--- src/rtl/scaler_pkg.sv ---
`default_nettype none
// ============================================================================
// Module   : scaler_pkg
// Brief    : Shared types and constants for the scaler write-back scheduler.
// Revision : 1.0
// ============================================================================
package scaler_pkg;

    localparam int ADDR_W  = 28;
    localparam int BLEN_W  = 10;
    localparam int c_DIM_W = 13;

    localparam logic [ADDR_W-1:0] c_DEFAULT_BASE = 28'h0003_8540;

    typedef enum logic [1:0] {
        ST_IDLE     = 2'd0,
        ST_RUN      = 2'd1,
        ST_WAIT_FIN = 2'd2,
        ST_DONE     = 2'd3
    } state_e;

    localparam logic [1:0] c_ST_IDLE     = ST_IDLE;
    localparam logic [1:0] c_ST_RUN      = ST_RUN;
    localparam logic [1:0] c_ST_WAIT_FIN = ST_WAIT_FIN;
    localparam logic [1:0] c_ST_DONE     = ST_DONE;

endpackage
`default_nettype wire

--- src/rtl/sync_pix_fifo.sv ---
`default_nettype none
// ============================================================================
// Module   : sync_pix_fifo
// Brief    : Single-clock first-word-fall-through pixel FIFO with occupancy.
// Revision : 1.0
// ============================================================================
module sync_pix_fifo #(
    parameter int PIX_WIDTH  = 16,
    parameter int FIFO_DEPTH = 64
) (
    input  logic                         clk,
    input  logic                         rstn,
    input  logic                         push,
    input  logic [PIX_WIDTH-1:0]         push_data,
    input  logic                         pop,
    output logic [PIX_WIDTH-1:0]         head,
    output logic [$clog2(FIFO_DEPTH):0]  count,
    output logic                         full,
    output logic                         empty
);

    localparam int c_PTR_W = $clog2(FIFO_DEPTH);

    logic [PIX_WIDTH-1:0] r_mem [FIFO_DEPTH];
    logic [c_PTR_W:0]     r_wr_ptr;
    logic [c_PTR_W:0]     r_rd_ptr;

    // Callers only push when there is room (or a pop frees a slot this cycle)
    // and only pop when non-empty, so no qualification is repeated here.
    always_ff @(posedge clk) begin
        if (push) begin
            r_mem[r_wr_ptr[c_PTR_W-1:0]] <= push_data;
        end
    end

    always_ff @(posedge clk or negedge rstn) begin
        if (!rstn) begin
            r_wr_ptr <= '0;
            r_rd_ptr <= '0;
        end else begin
            if (push) r_wr_ptr <= r_wr_ptr + (c_PTR_W+1)'(1);
            if (pop)  r_rd_ptr <= r_rd_ptr + (c_PTR_W+1)'(1);
        end
    end

    assign head  = r_mem[r_rd_ptr[c_PTR_W-1:0]];
    assign count = r_wr_ptr - r_rd_ptr;
    assign full  = (count == (c_PTR_W+1)'(FIFO_DEPTH));
    assign empty = (r_wr_ptr == r_rd_ptr);

endmodule
`default_nettype wire

--- src/rtl/scaler_wr_sched.sv ---
`default_nettype none
// ============================================================================
// Module   : scaler_wr_sched
// Brief    : Frame-shadowed scaler config plus row-aligned DDR3 write bursts.
// Revision : 1.0
// ============================================================================
module scaler_wr_sched
    import scaler_pkg::*;
#(
    parameter int FIX_LEN     = 15,
    parameter int PIX_WIDTH   = 16,
    parameter int BURST_LEN   = 32,
    parameter int FIFO_DEPTH  = 64,
    parameter int LINE_STRIDE = 640
) (
    input  logic                 clk,
    input  logic                 rstn,
    input  logic [FIX_LEN-1:0]   cfg_x_scale,
    input  logic [FIX_LEN-1:0]   cfg_y_scale,
    input  logic [12:0]          cfg_h_num,
    input  logic [12:0]          cfg_v_num,
    input  logic [ADDR_W-1:0]    cfg_base_addr,
    input  logic                 frame_start,
    output logic [FIX_LEN-1:0]   x_scale,
    output logic [FIX_LEN-1:0]   y_scale,
    output logic [12:0]          TARGET_H_NUM,
    output logic [12:0]          TARGET_V_NUM,
    input  logic [PIX_WIDTH-1:0] pix_data,
    input  logic                 data_vaild,
    output logic                 wr_burst_req,
    output logic [ADDR_W-1:0]    wr_burst_addr,
    output logic [BLEN_W-1:0]    wr_burst_len,
    input  logic                 wr_burst_data_req,
    output logic [PIX_WIDTH-1:0] wr_burst_data,
    input  logic                 wr_burst_finish,
    output logic                 frame_busy,
    output logic                 frame_done,
    output logic                 ovf_err
);

    localparam int                c_CNT_W  = $clog2(FIFO_DEPTH) + 1;
    localparam logic [ADDR_W-1:0] c_STRIDE = ADDR_W'(LINE_STRIDE);

    logic [1:0]             r_state;
    logic [FIX_LEN-1:0]     r_x_scale, r_y_scale;
    logic [c_DIM_W-1:0]     r_h, r_v;
    logic [ADDR_W-1:0]      r_base;
    logic [c_DIM_W-1:0]     r_in_col, r_in_row, r_out_col, r_out_row;
    logic                   r_req;
    logic [ADDR_W-1:0]      r_addr;
    logic [BLEN_W-1:0]      r_len, r_pop_cnt;
    logic [PIX_WIDTH-1:0]   r_last_pix;
    logic                   r_ovf;

    logic [c_CNT_W-1:0]     w_count;
    logic                   w_full, w_empty;
    logic [PIX_WIDTH-1:0]   w_head;
    logic                   w_load, w_in_take, w_pop, w_push_ok, w_drop;
    logic [c_DIM_W-1:0]     w_remain, w_col_next;
    logic [BLEN_W-1:0]      w_need;
    logic [ADDR_W-1:0]      w_addr;

    assign w_load    = (r_state == c_ST_IDLE) && frame_start;
    assign w_in_take = (r_state != c_ST_IDLE) && data_vaild && (r_in_row < r_v);
    // The pop counter stops over-long data requests from draining the next burst.
    assign w_pop     = (r_state == c_ST_WAIT_FIN) && wr_burst_data_req && !w_empty
                       && (r_pop_cnt < r_len);
    assign w_push_ok = w_in_take && (!w_full || w_pop);
    assign w_drop    = w_in_take && w_full && !w_pop;

    assign w_remain   = r_h - r_out_col;
    assign w_need     = (w_remain > c_DIM_W'(BURST_LEN)) ? BLEN_W'(BURST_LEN)
                                                         : w_remain[BLEN_W-1:0];
    assign w_addr     = r_base + ADDR_W'(r_out_row) * c_STRIDE + ADDR_W'(r_out_col);
    assign w_col_next = r_out_col + c_DIM_W'(r_len);

    sync_pix_fifo #(
        .PIX_WIDTH  (PIX_WIDTH),
        .FIFO_DEPTH (FIFO_DEPTH)
    ) u_fifo (
        .clk       (clk),
        .rstn      (rstn),
        .push      (w_push_ok),
        .push_data (pix_data),
        .pop       (w_pop),
        .head      (w_head),
        .count     (w_count),
        .full      (w_full),
        .empty     (w_empty)
    );

    always_ff @(posedge clk or negedge rstn) begin
        if (!rstn) begin
            r_in_col <= '0;
            r_in_row <= '0;
        end else if (w_load) begin
            r_in_col <= '0;
            r_in_row <= '0;
        end else if (w_in_take) begin
            if (r_in_col == r_h - c_DIM_W'(1)) begin
                r_in_col <= '0;
                r_in_row <= r_in_row + c_DIM_W'(1);
            end else begin
                r_in_col <= r_in_col + c_DIM_W'(1);
            end
        end
    end

    always_ff @(posedge clk or negedge rstn) begin
        if (!rstn) begin
            r_state    <= c_ST_IDLE;
            r_x_scale  <= '0;
            r_y_scale  <= '0;
            r_h        <= '0;
            r_v        <= '0;
            r_base     <= c_DEFAULT_BASE;
            r_out_col  <= '0;
            r_out_row  <= '0;
            r_req      <= 1'b0;
            r_addr     <= '0;
            r_len      <= '0;
            r_pop_cnt  <= '0;
            r_last_pix <= '0;
            r_ovf      <= 1'b0;
        end else begin
            case (r_state)
                c_ST_IDLE: begin
                    if (frame_start) begin
                        r_x_scale <= cfg_x_scale;
                        r_y_scale <= cfg_y_scale;
                        r_h       <= cfg_h_num;
                        r_v       <= cfg_v_num;
                        r_base    <= cfg_base_addr;
                        r_out_col <= '0;
                        r_out_row <= '0;
                        r_state   <= c_ST_RUN;
                    end
                end
                c_ST_RUN: begin
                    if ((int'(w_count) >= int'(w_need)) && (r_out_row < r_v)) begin
                        r_req     <= 1'b1;
                        r_addr    <= w_addr;
                        r_len     <= w_need;
                        r_pop_cnt <= '0;
                        r_state   <= c_ST_WAIT_FIN;
                    end
                end
                c_ST_WAIT_FIN: begin
                    if (wr_burst_finish) begin
                        r_req <= 1'b0;
                        if (w_col_next == r_h) begin
                            r_out_col <= '0;
                            r_out_row <= r_out_row + c_DIM_W'(1);
                            r_state   <= (r_out_row + c_DIM_W'(1) == r_v) ? c_ST_DONE : c_ST_RUN;
                        end else begin
                            r_out_col <= w_col_next;
                            r_state   <= c_ST_RUN;
                        end
                    end
                end
                c_ST_DONE: r_state <= c_ST_IDLE;
                default:   r_state <= c_ST_IDLE;
            endcase

            if (w_pop) begin
                r_pop_cnt  <= r_pop_cnt + BLEN_W'(1);
                r_last_pix <= w_head;
            end
            if (w_drop) r_ovf <= 1'b1;
        end
    end

    assign x_scale       = r_x_scale;
    assign y_scale       = r_y_scale;
    assign TARGET_H_NUM  = r_h;
    assign TARGET_V_NUM  = r_v;
    assign wr_burst_req  = r_req;
    assign wr_burst_addr = r_addr;
    assign wr_burst_len  = r_len;
    assign wr_burst_data = w_pop ? w_head : r_last_pix;
    assign frame_busy    = (r_state != c_ST_IDLE);
    assign frame_done    = (r_state == c_ST_DONE);
    assign ovf_err       = r_ovf;

endmodule
`default_nettype wire

--- config.mk ---
export PLATFORM = ihp-sg13g2
export DESIGN_NAME = scaler_wr_sched
export DESIGN_NICKNAME = d
export VERILOG_FILES = /design/src/rtl/scaler_pkg.sv /design/src/rtl/sync_pix_fifo.sv /design/src/rtl/scaler_wr_sched.sv
export SDC_FILE = /design/constraint.sdc
export NUM_CORES = 2
export LEC_CHECK = 0
export ABC_AREA = 1
export BUFFER_PORTS_ARGS = -buffer_cell sg13g2_buf_4
export CAP_MARGIN = 20
export CORE_ASPECT_RATIO = 1.75
export CORE_MARGIN = 20
export CORE_UTILIZATION = 50
export DETAILED_ROUTE_END_ITERATION = 10
export PLACE_DENSITY = 0.69
export SLEW_MARGIN = 20
export SYNTH_ARGS = -nofsm -noshare
export SYNTH_HDL_FRONTEND = slang
export SYNTH_SLANG_ARGS = --single-unit
--- constraint.sdc ---
create_clock -name clk -period 6.3 [get_ports clk]
set_input_delay 1.26 -clock clk [delete_from_list [all_inputs] [get_ports clk]]
set_output_delay 1.26 -clock clk [all_outputs]
set_load 0.02 [all_outputs]
# After elaboration in Yosys (flattened, before gate mapping)
# Memory sizes are Yosys's and may differ from the RTL's.
# Cells that the tools add are included.
classes:
  n_mul: 1
  magnitude_cmp: 5
  mux: 29
  eq_ne: 12
  reduce_logical: 30
  add_sub_neg: 12
ops:
  columns: ["op", "n"]
  rows:
  - ["13-bit 2-to-1 mux", 11]
  - ["13-bit case mux with 2 select lines", 2]
  - ["10-bit 2-to-1 mux", 4]
  - ["13-bit by 1-bit adder with 13-bit output (second input constant)", 3]
  - ["13-bit equality test", 3]
  - ["28-bit by 13-bit adder with 28-bit output", 1]
  - ["28-bit by 23-bit adder with 28-bit output", 1]
  - ["13-bit less-than comparator", 2]
  - ["13-bit by 3-bit multiplier with 16-bit output (second input constant)", 1]
  - ["16-bit 2-to-1 mux", 1]
  - ["7-bit by 1-bit adder with 7-bit output (second input constant)", 2]
  - ["2-bit nonzero test", 7]
  - ["13-bit by 10-bit adder with 13-bit output", 1]
  - ["13-bit by 6-bit greater-than comparator with 1-bit output (second input constant)", 1]
  - ["13-bit by 1-bit subtractor with 13-bit output (second input constant)", 1]
  - ["13-bit subtractor", 1]
  - ["10-bit by 1-bit adder with 10-bit output (second input constant)", 1]
  - ["7-bit by 10-bit greater-or-equal comparator with 1-bit output", 1]
  - ["1-bit logical AND", 10]
  - ["10-bit less-than comparator", 1]
  - ["2-bit 2-to-1 mux", 5]
  - ["3-bit AND reduction", 3]
  - ["2-bit case mux with 4 select lines", 1]
  - ["2-bit AND reduction", 4]
  - ["other kinds (13)", 21]
word_totals:
  inputBits: 106
  mem_count: 1
  wordCells: 108
  output_inout_bits: 114
  regBits: 218
  ramBits: 1024
memory_table:
  columns: ["name", "words", "width", "read_ports", "rd_clocked_by_memory_dff", "write_ports", "line", "source"]
  rows:
  - ["u_fifo.r_mem", 64, 16, 1, 0, 1, "sync_pix_fifo.sv:24", "logic [PIX_WIDTH-1:0] r_mem [FIFO_DEPTH];"]

# Depth between registers and ports, before layout
logic_depth:
  depth_word: 8
  ltp_mapped: 33
  ltp_nobuf: 31

# By module
# A second synthesis with hierarchy kept.
unflattened:
  cells_unflattened: 7229
  hier_area_um2: 116641.0
modules_own_cells:
  columns: ["mod", "seq_area_each_um2", "instances", "area_per_inst_um2", "cells_per_inst"]
  rows:
  - ["sync_pix_fifo", 50850.4, 1, 94787.4, 5768]
  - ["scaler_wr_sched", 9797.8, 1, 21853.7, 1461]

# Worst setup path after synthesis
# Ideal clock, no wire load.
synth_timing:
  path_kind: "in2out"
  start: "input port wr_burst_data_req"
  end: "output port wr_burst_data[3]"
  path_stages: 7
  t_arrival_ns: 2.095
  path_slack_ns: 2.945
  path_buffers: 1
  required_time_ns: 5.040
  path_cell_list: "nand3_1 nor4_1 nand2_1 inv_1 buf_1 nand2_1 o21ai_1"
synth_via:
  elab_chain_cells: 4
synth_rtl:
  columns: ["item", "line", "source"]
  rows:
  - ["start: declaration", "scaler_wr_sched.sv:33", "input logic wr_burst_data_req,"]
  - ["1-bit logical AND (2 in series)", "scaler_wr_sched.sv:66", "assign w_pop = (r_state == c_ST_WAIT_FIN) && wr_burst_data_req && !w_empty"]
  - ["1-bit logical AND", "scaler_wr_sched.sv:67", "&& (r_pop_cnt < r_len);"]
  - ["16-bit 2-to-1 mux", null, null]
  - ["end: declaration", "scaler_wr_sched.sv:34", "output logic [PIX_WIDTH-1:0] wr_burst_data,"]
# Every way passes these cells.

# Worst setup path in the final report
layout_timing:
  start: "register u_fifo.r_rd_ptr[2]"
  end: "output port wr_burst_data[2]"
layout_via:
  elab_chain_cells: 5
  elab_cells_between_ends: 6
  classes_between: "eq/ne: 1; mux: 1; reduce/logical: 3; memory: 1"
layout_rtl:
  columns: ["item", "line", "source"]
  rows:
  - ["start: declaration", "sync_pix_fifo.sv:26", "logic [c_PTR_W:0] r_rd_ptr;"]
  - ["start signal: assignment", "sync_pix_fifo.sv:42", "if (pop) r_rd_ptr <= r_rd_ptr + (c_PTR_W+1)'(1);"]
  - ["branches (longest 4 deep; another with memory 64 x 16 bit)", null, null]
  - ["16-bit 2-to-1 mux *", null, null]
# Every way passes the cells marked *.

==> flow_summary.ini <==
[clocking]
postCtsSetupRepairBufs = 0
hold_buffers = 0
ctsResizeCount = 0
clock_path_buffers = 4
clk_pin_slew_ns = 0.02
clk_latency_ns = 0.44
numCtsBuffers = 204
cts_tree = built
cts_max_level = 5
cts_sinks = 1238
cts_root_buffer = buf_16

[worst_setup_path]
crit_start = u_fifo.r_rd_ptr[2]
worst_ep_required_time_ns = 5.04
r2r_end = r_pop_cnt[3]
cpMaxStageDelayCell = buf_1
cp-endpoint = wr_burst_data[2]
cp_top_family = buffers and inverters
reg2reg_depth = 32
rr_startpoint = TARGET_H_NUM[1]
cp.arrival_ns = 3.32
worstPathMaxFanout = 8
rrSetupSlack_ns = 2.59
crit_chain = buf_1 -> buf_1 -> buf_1 -> buf_1 -> buf_1 -> a21oi_1 -> nand3_1 -> nand2_1 -> a221oi_1 -> nor3_1 -> nand2b_1 -> o21ai_1 -> buf_4
worstSetupPathType = register to primary output
crit_path_end_kind = primary output
cp_common_cell = buf_1
crit_cells = 13
cp-start-kind = register
cp_slowest_stage_delay_ns = 0.38
worst-path-buf-inv = 6

[sta]
skew_ns = 0.0271
rsz0062_at_grt = no
slew_viol_final = 0
slew_headroom_pct = 68.2
finalSetupViolations = 0
drv_fanout = 1
timing.setup.tns_ns = 0
period_minus_slack_ns = 4.58
fin_crit_sh_pct = 72.7
worstMarginPinSlew_ns = 0.798
finalHoldViolCount = 0
fmax_mhz = 218

[place]
place_area_sq_um = 121000
portBuffers = 215
gp_congestion = 0.473
dp_hpwl_um = 208000

[min_path]
hold_path_class = register to register

[global_routing]
grt.metal4_usage_pct = 1.17
grt_pass1_wl_um = 387000
grt_start_max_net_pins = 17
antenna_found_initial = 3
grt_use_metal2_pct = 33.9
grt-ovfl-total = 0
grt_pass1_vias = 50600
use_metal3_pct = 17.3
track_usage_pct = 12.7
grt-busiest-layer = Metal2

[floorplanning]
die_y_um = 663
die_w_um = 396
core_sq_um = 220000
start_util_pct = 50.3
die_area_sq_um = 262000
rows = 164
taps = 0
ios = 220

[power_and_ir_drop]
clockPowerShare_pct = 25.5
p_seq_share_pct = 49.4
power.total_mw = 28.5
p_per_area_nw_per_um2 = 217
peakVddDrop_mv = 11.0
p_switching_mw = 7.85
combPwrFrac_pct = 25.1
leakagePower_nw = 6310
intPower_mw = 20.6
p_sw_share_pct = 27.6

[synth]
syn_area_sq_um = 111000
netlist_instances = 7022
ys_warn_count = 1
postSynthAreaPerCell_sq_um = 15.8
synth-seq-cells = 1238
synth-simple-area-share_pct = 21.4
synth_mux_area_share_pct = 0.949
synth_flop_cell = dfrbpq_1
synth_compound_area_share_pct = 14.3
ys_seq_area_share_pct = 54.7
synth_xor_area_share_pct = 2.32
synth_cell_type_count = 38
synth_comb_area_leader = simple AND/OR/NAND/NOR gates

[run_status]
outcome = finished, violations left
violations = max-fanout violations

[cells_and_area]
finalInstanceArea_sq_um = 131000
final_nets = 8673
diodes = 0
area_delta_synth_final_pct = 18.1
num-fill-cells = 11700
drive_above_1_share_pct = 5.68

[route]
via_count = 54100
drt_wl_total_um = 266000
antenna_left = 0
wire_per_inst_um = 31.0
drt_iter0_markers = 3999
drt_pre_antenna_iters = 5
avgViaCountPerCell = 6.31
drc_errors = 0

[job]
max_cap_violations = 0
-- power groups by stage --
stage	Combinational, mW	Clock (mW)	Sequential (mW)
finish	7.15	7.26	14.0
global route	7.90	7.56	14.2
CTS	7.13	7.28	14.0
detailed placement	7.07	0	14.1
global placement	6.97	0	14.1
floorplan	4.49	0	14.0
-- cell usage in the layout (no fill, tap or decap), drive strengths merged, types with 14 or more instances in the layout --
cell type,n
a21o,21
a21oi,320
a221oi,25
a22oi,107
and2,14
buf,1212
dfrbpq,1238
inv,240
mux2,58
nand2,1507
nand2b,453
nand3,618
nor2,198
nor2b,25
nor3,61
o21ai,1229
tiehi,1024
xnor2,127
xor2,50
-- final cells by class --
type / count / area [sq um] / area share (%)
sequential: 1238 / 60600 / 46.3
inverter: 239 / 1320 / 1.01
clock buffer: 209 / 9480 / 7.24
timing repair buffer: 1003 / 8840 / 6.75
clock inverter: 1 / 7.26 / 0.00554
tie: 1028 / 7460 / 5.70
multi-input combinational: 4853 / 43200 / 33.0
-- cells by family after synthesis --
kind of cell / count (synthesis)
simple gates: 2916
compound gates: 1702
flops: 1238
buf+inv: 929
xor+xnor: 177
mux: 58
other cells: 2
-- cell usage after synthesis (7+ instances only) --
master	count	share of area, %
a21o_1	21	0.24
a21oi_1	316	2.6
a221oi_1	25	0.33
a22oi_1	107	1.0
and2_1	14	0.11
and3_1	7	0.080
buf_1	498	3.3
buf_2	161	1.3
buf_4	13	0.17
buf_8	17	0.36
dfrbpq_1	1238	55
inv_1	231	1.1
inv_2	7	0.046
mux2_1	58	0.95
nand2_1	1477	9.7
nand2_2	30	0.29
nand2b_1	451	3.7
nand3_1	618	5.1
nand3b_1	9	0.10
nand4_1	12	0.12
nor2_1	186	1.2
nor2_2	12	0.12
nor2b_1	23	0.19
nor3_1	57	0.47
nor4_1	7	0.069
o21ai_1	1229	10
xnor2_1	127	1.7
xor2_1	50	0.65
-- worst min-delay path, cell delays in order (launching register included) --
cell and delay (ns):
dfrbpq_1 0.16, inv_1 0.04, nor2_1 0.03
-- state kept, by name (all words and copies together), names as in the netlist, 10 cells and up --
signal	count
r_out_row	13
r_in_row	13
r_last_pix	16
TARGET_H_NUM	13
TARGET_V_NUM	13
r_pop_cnt	10
r_out_col	13
wr_burst_addr	28
r_in_col	13
u_fifo.r_mem	1024
x_scale	15
r_base	28
y_scale	15
-- per-layer routing --
layer	routed length [um]	share of wire [%]	up-vias
Metal1	-	-	26400
Metal2	142000	53	25300
Metal3	101000	38	2392
Metal4	23100	8.7	22
Metal5	101	0.038	-
-- through the flow --
stage | setup slack [ns] | instances | util [%] | hold WS (ns)
finish | 1.72 | 8571 | 59.4 | 0.273
global route | 1.41 | 8571 | 59.4 | 0.291
CTS | 1.65 | 8571 | 59.4 | 0.277
detailed placement | 2.15 | 8361 | 55.1 | 0.269
global placement | 2.16 | 8361 | 55.1 | 0.264
floorplan | 2.94 | 8048 | - | 0.254
-- how the worst min path moves through the flow --
stage                 start            to  cells past startpoint
6_report       r_pop_cnt[8]  r_pop_cnt[8]                      2
5_1_grt        r_pop_cnt[9]  r_pop_cnt[9]                      2
4_1_cts        r_pop_cnt[9]  r_pop_cnt[9]                      2
3_5_place_dp   r_pop_cnt[9]  r_pop_cnt[9]                      2
3_3_place_gp   r_pop_cnt[7]  r_pop_cnt[7]                      2
2_1_floorplan  r_pop_cnt[9]  r_pop_cnt[9]                      2
(Power assumes the default switching activity.)
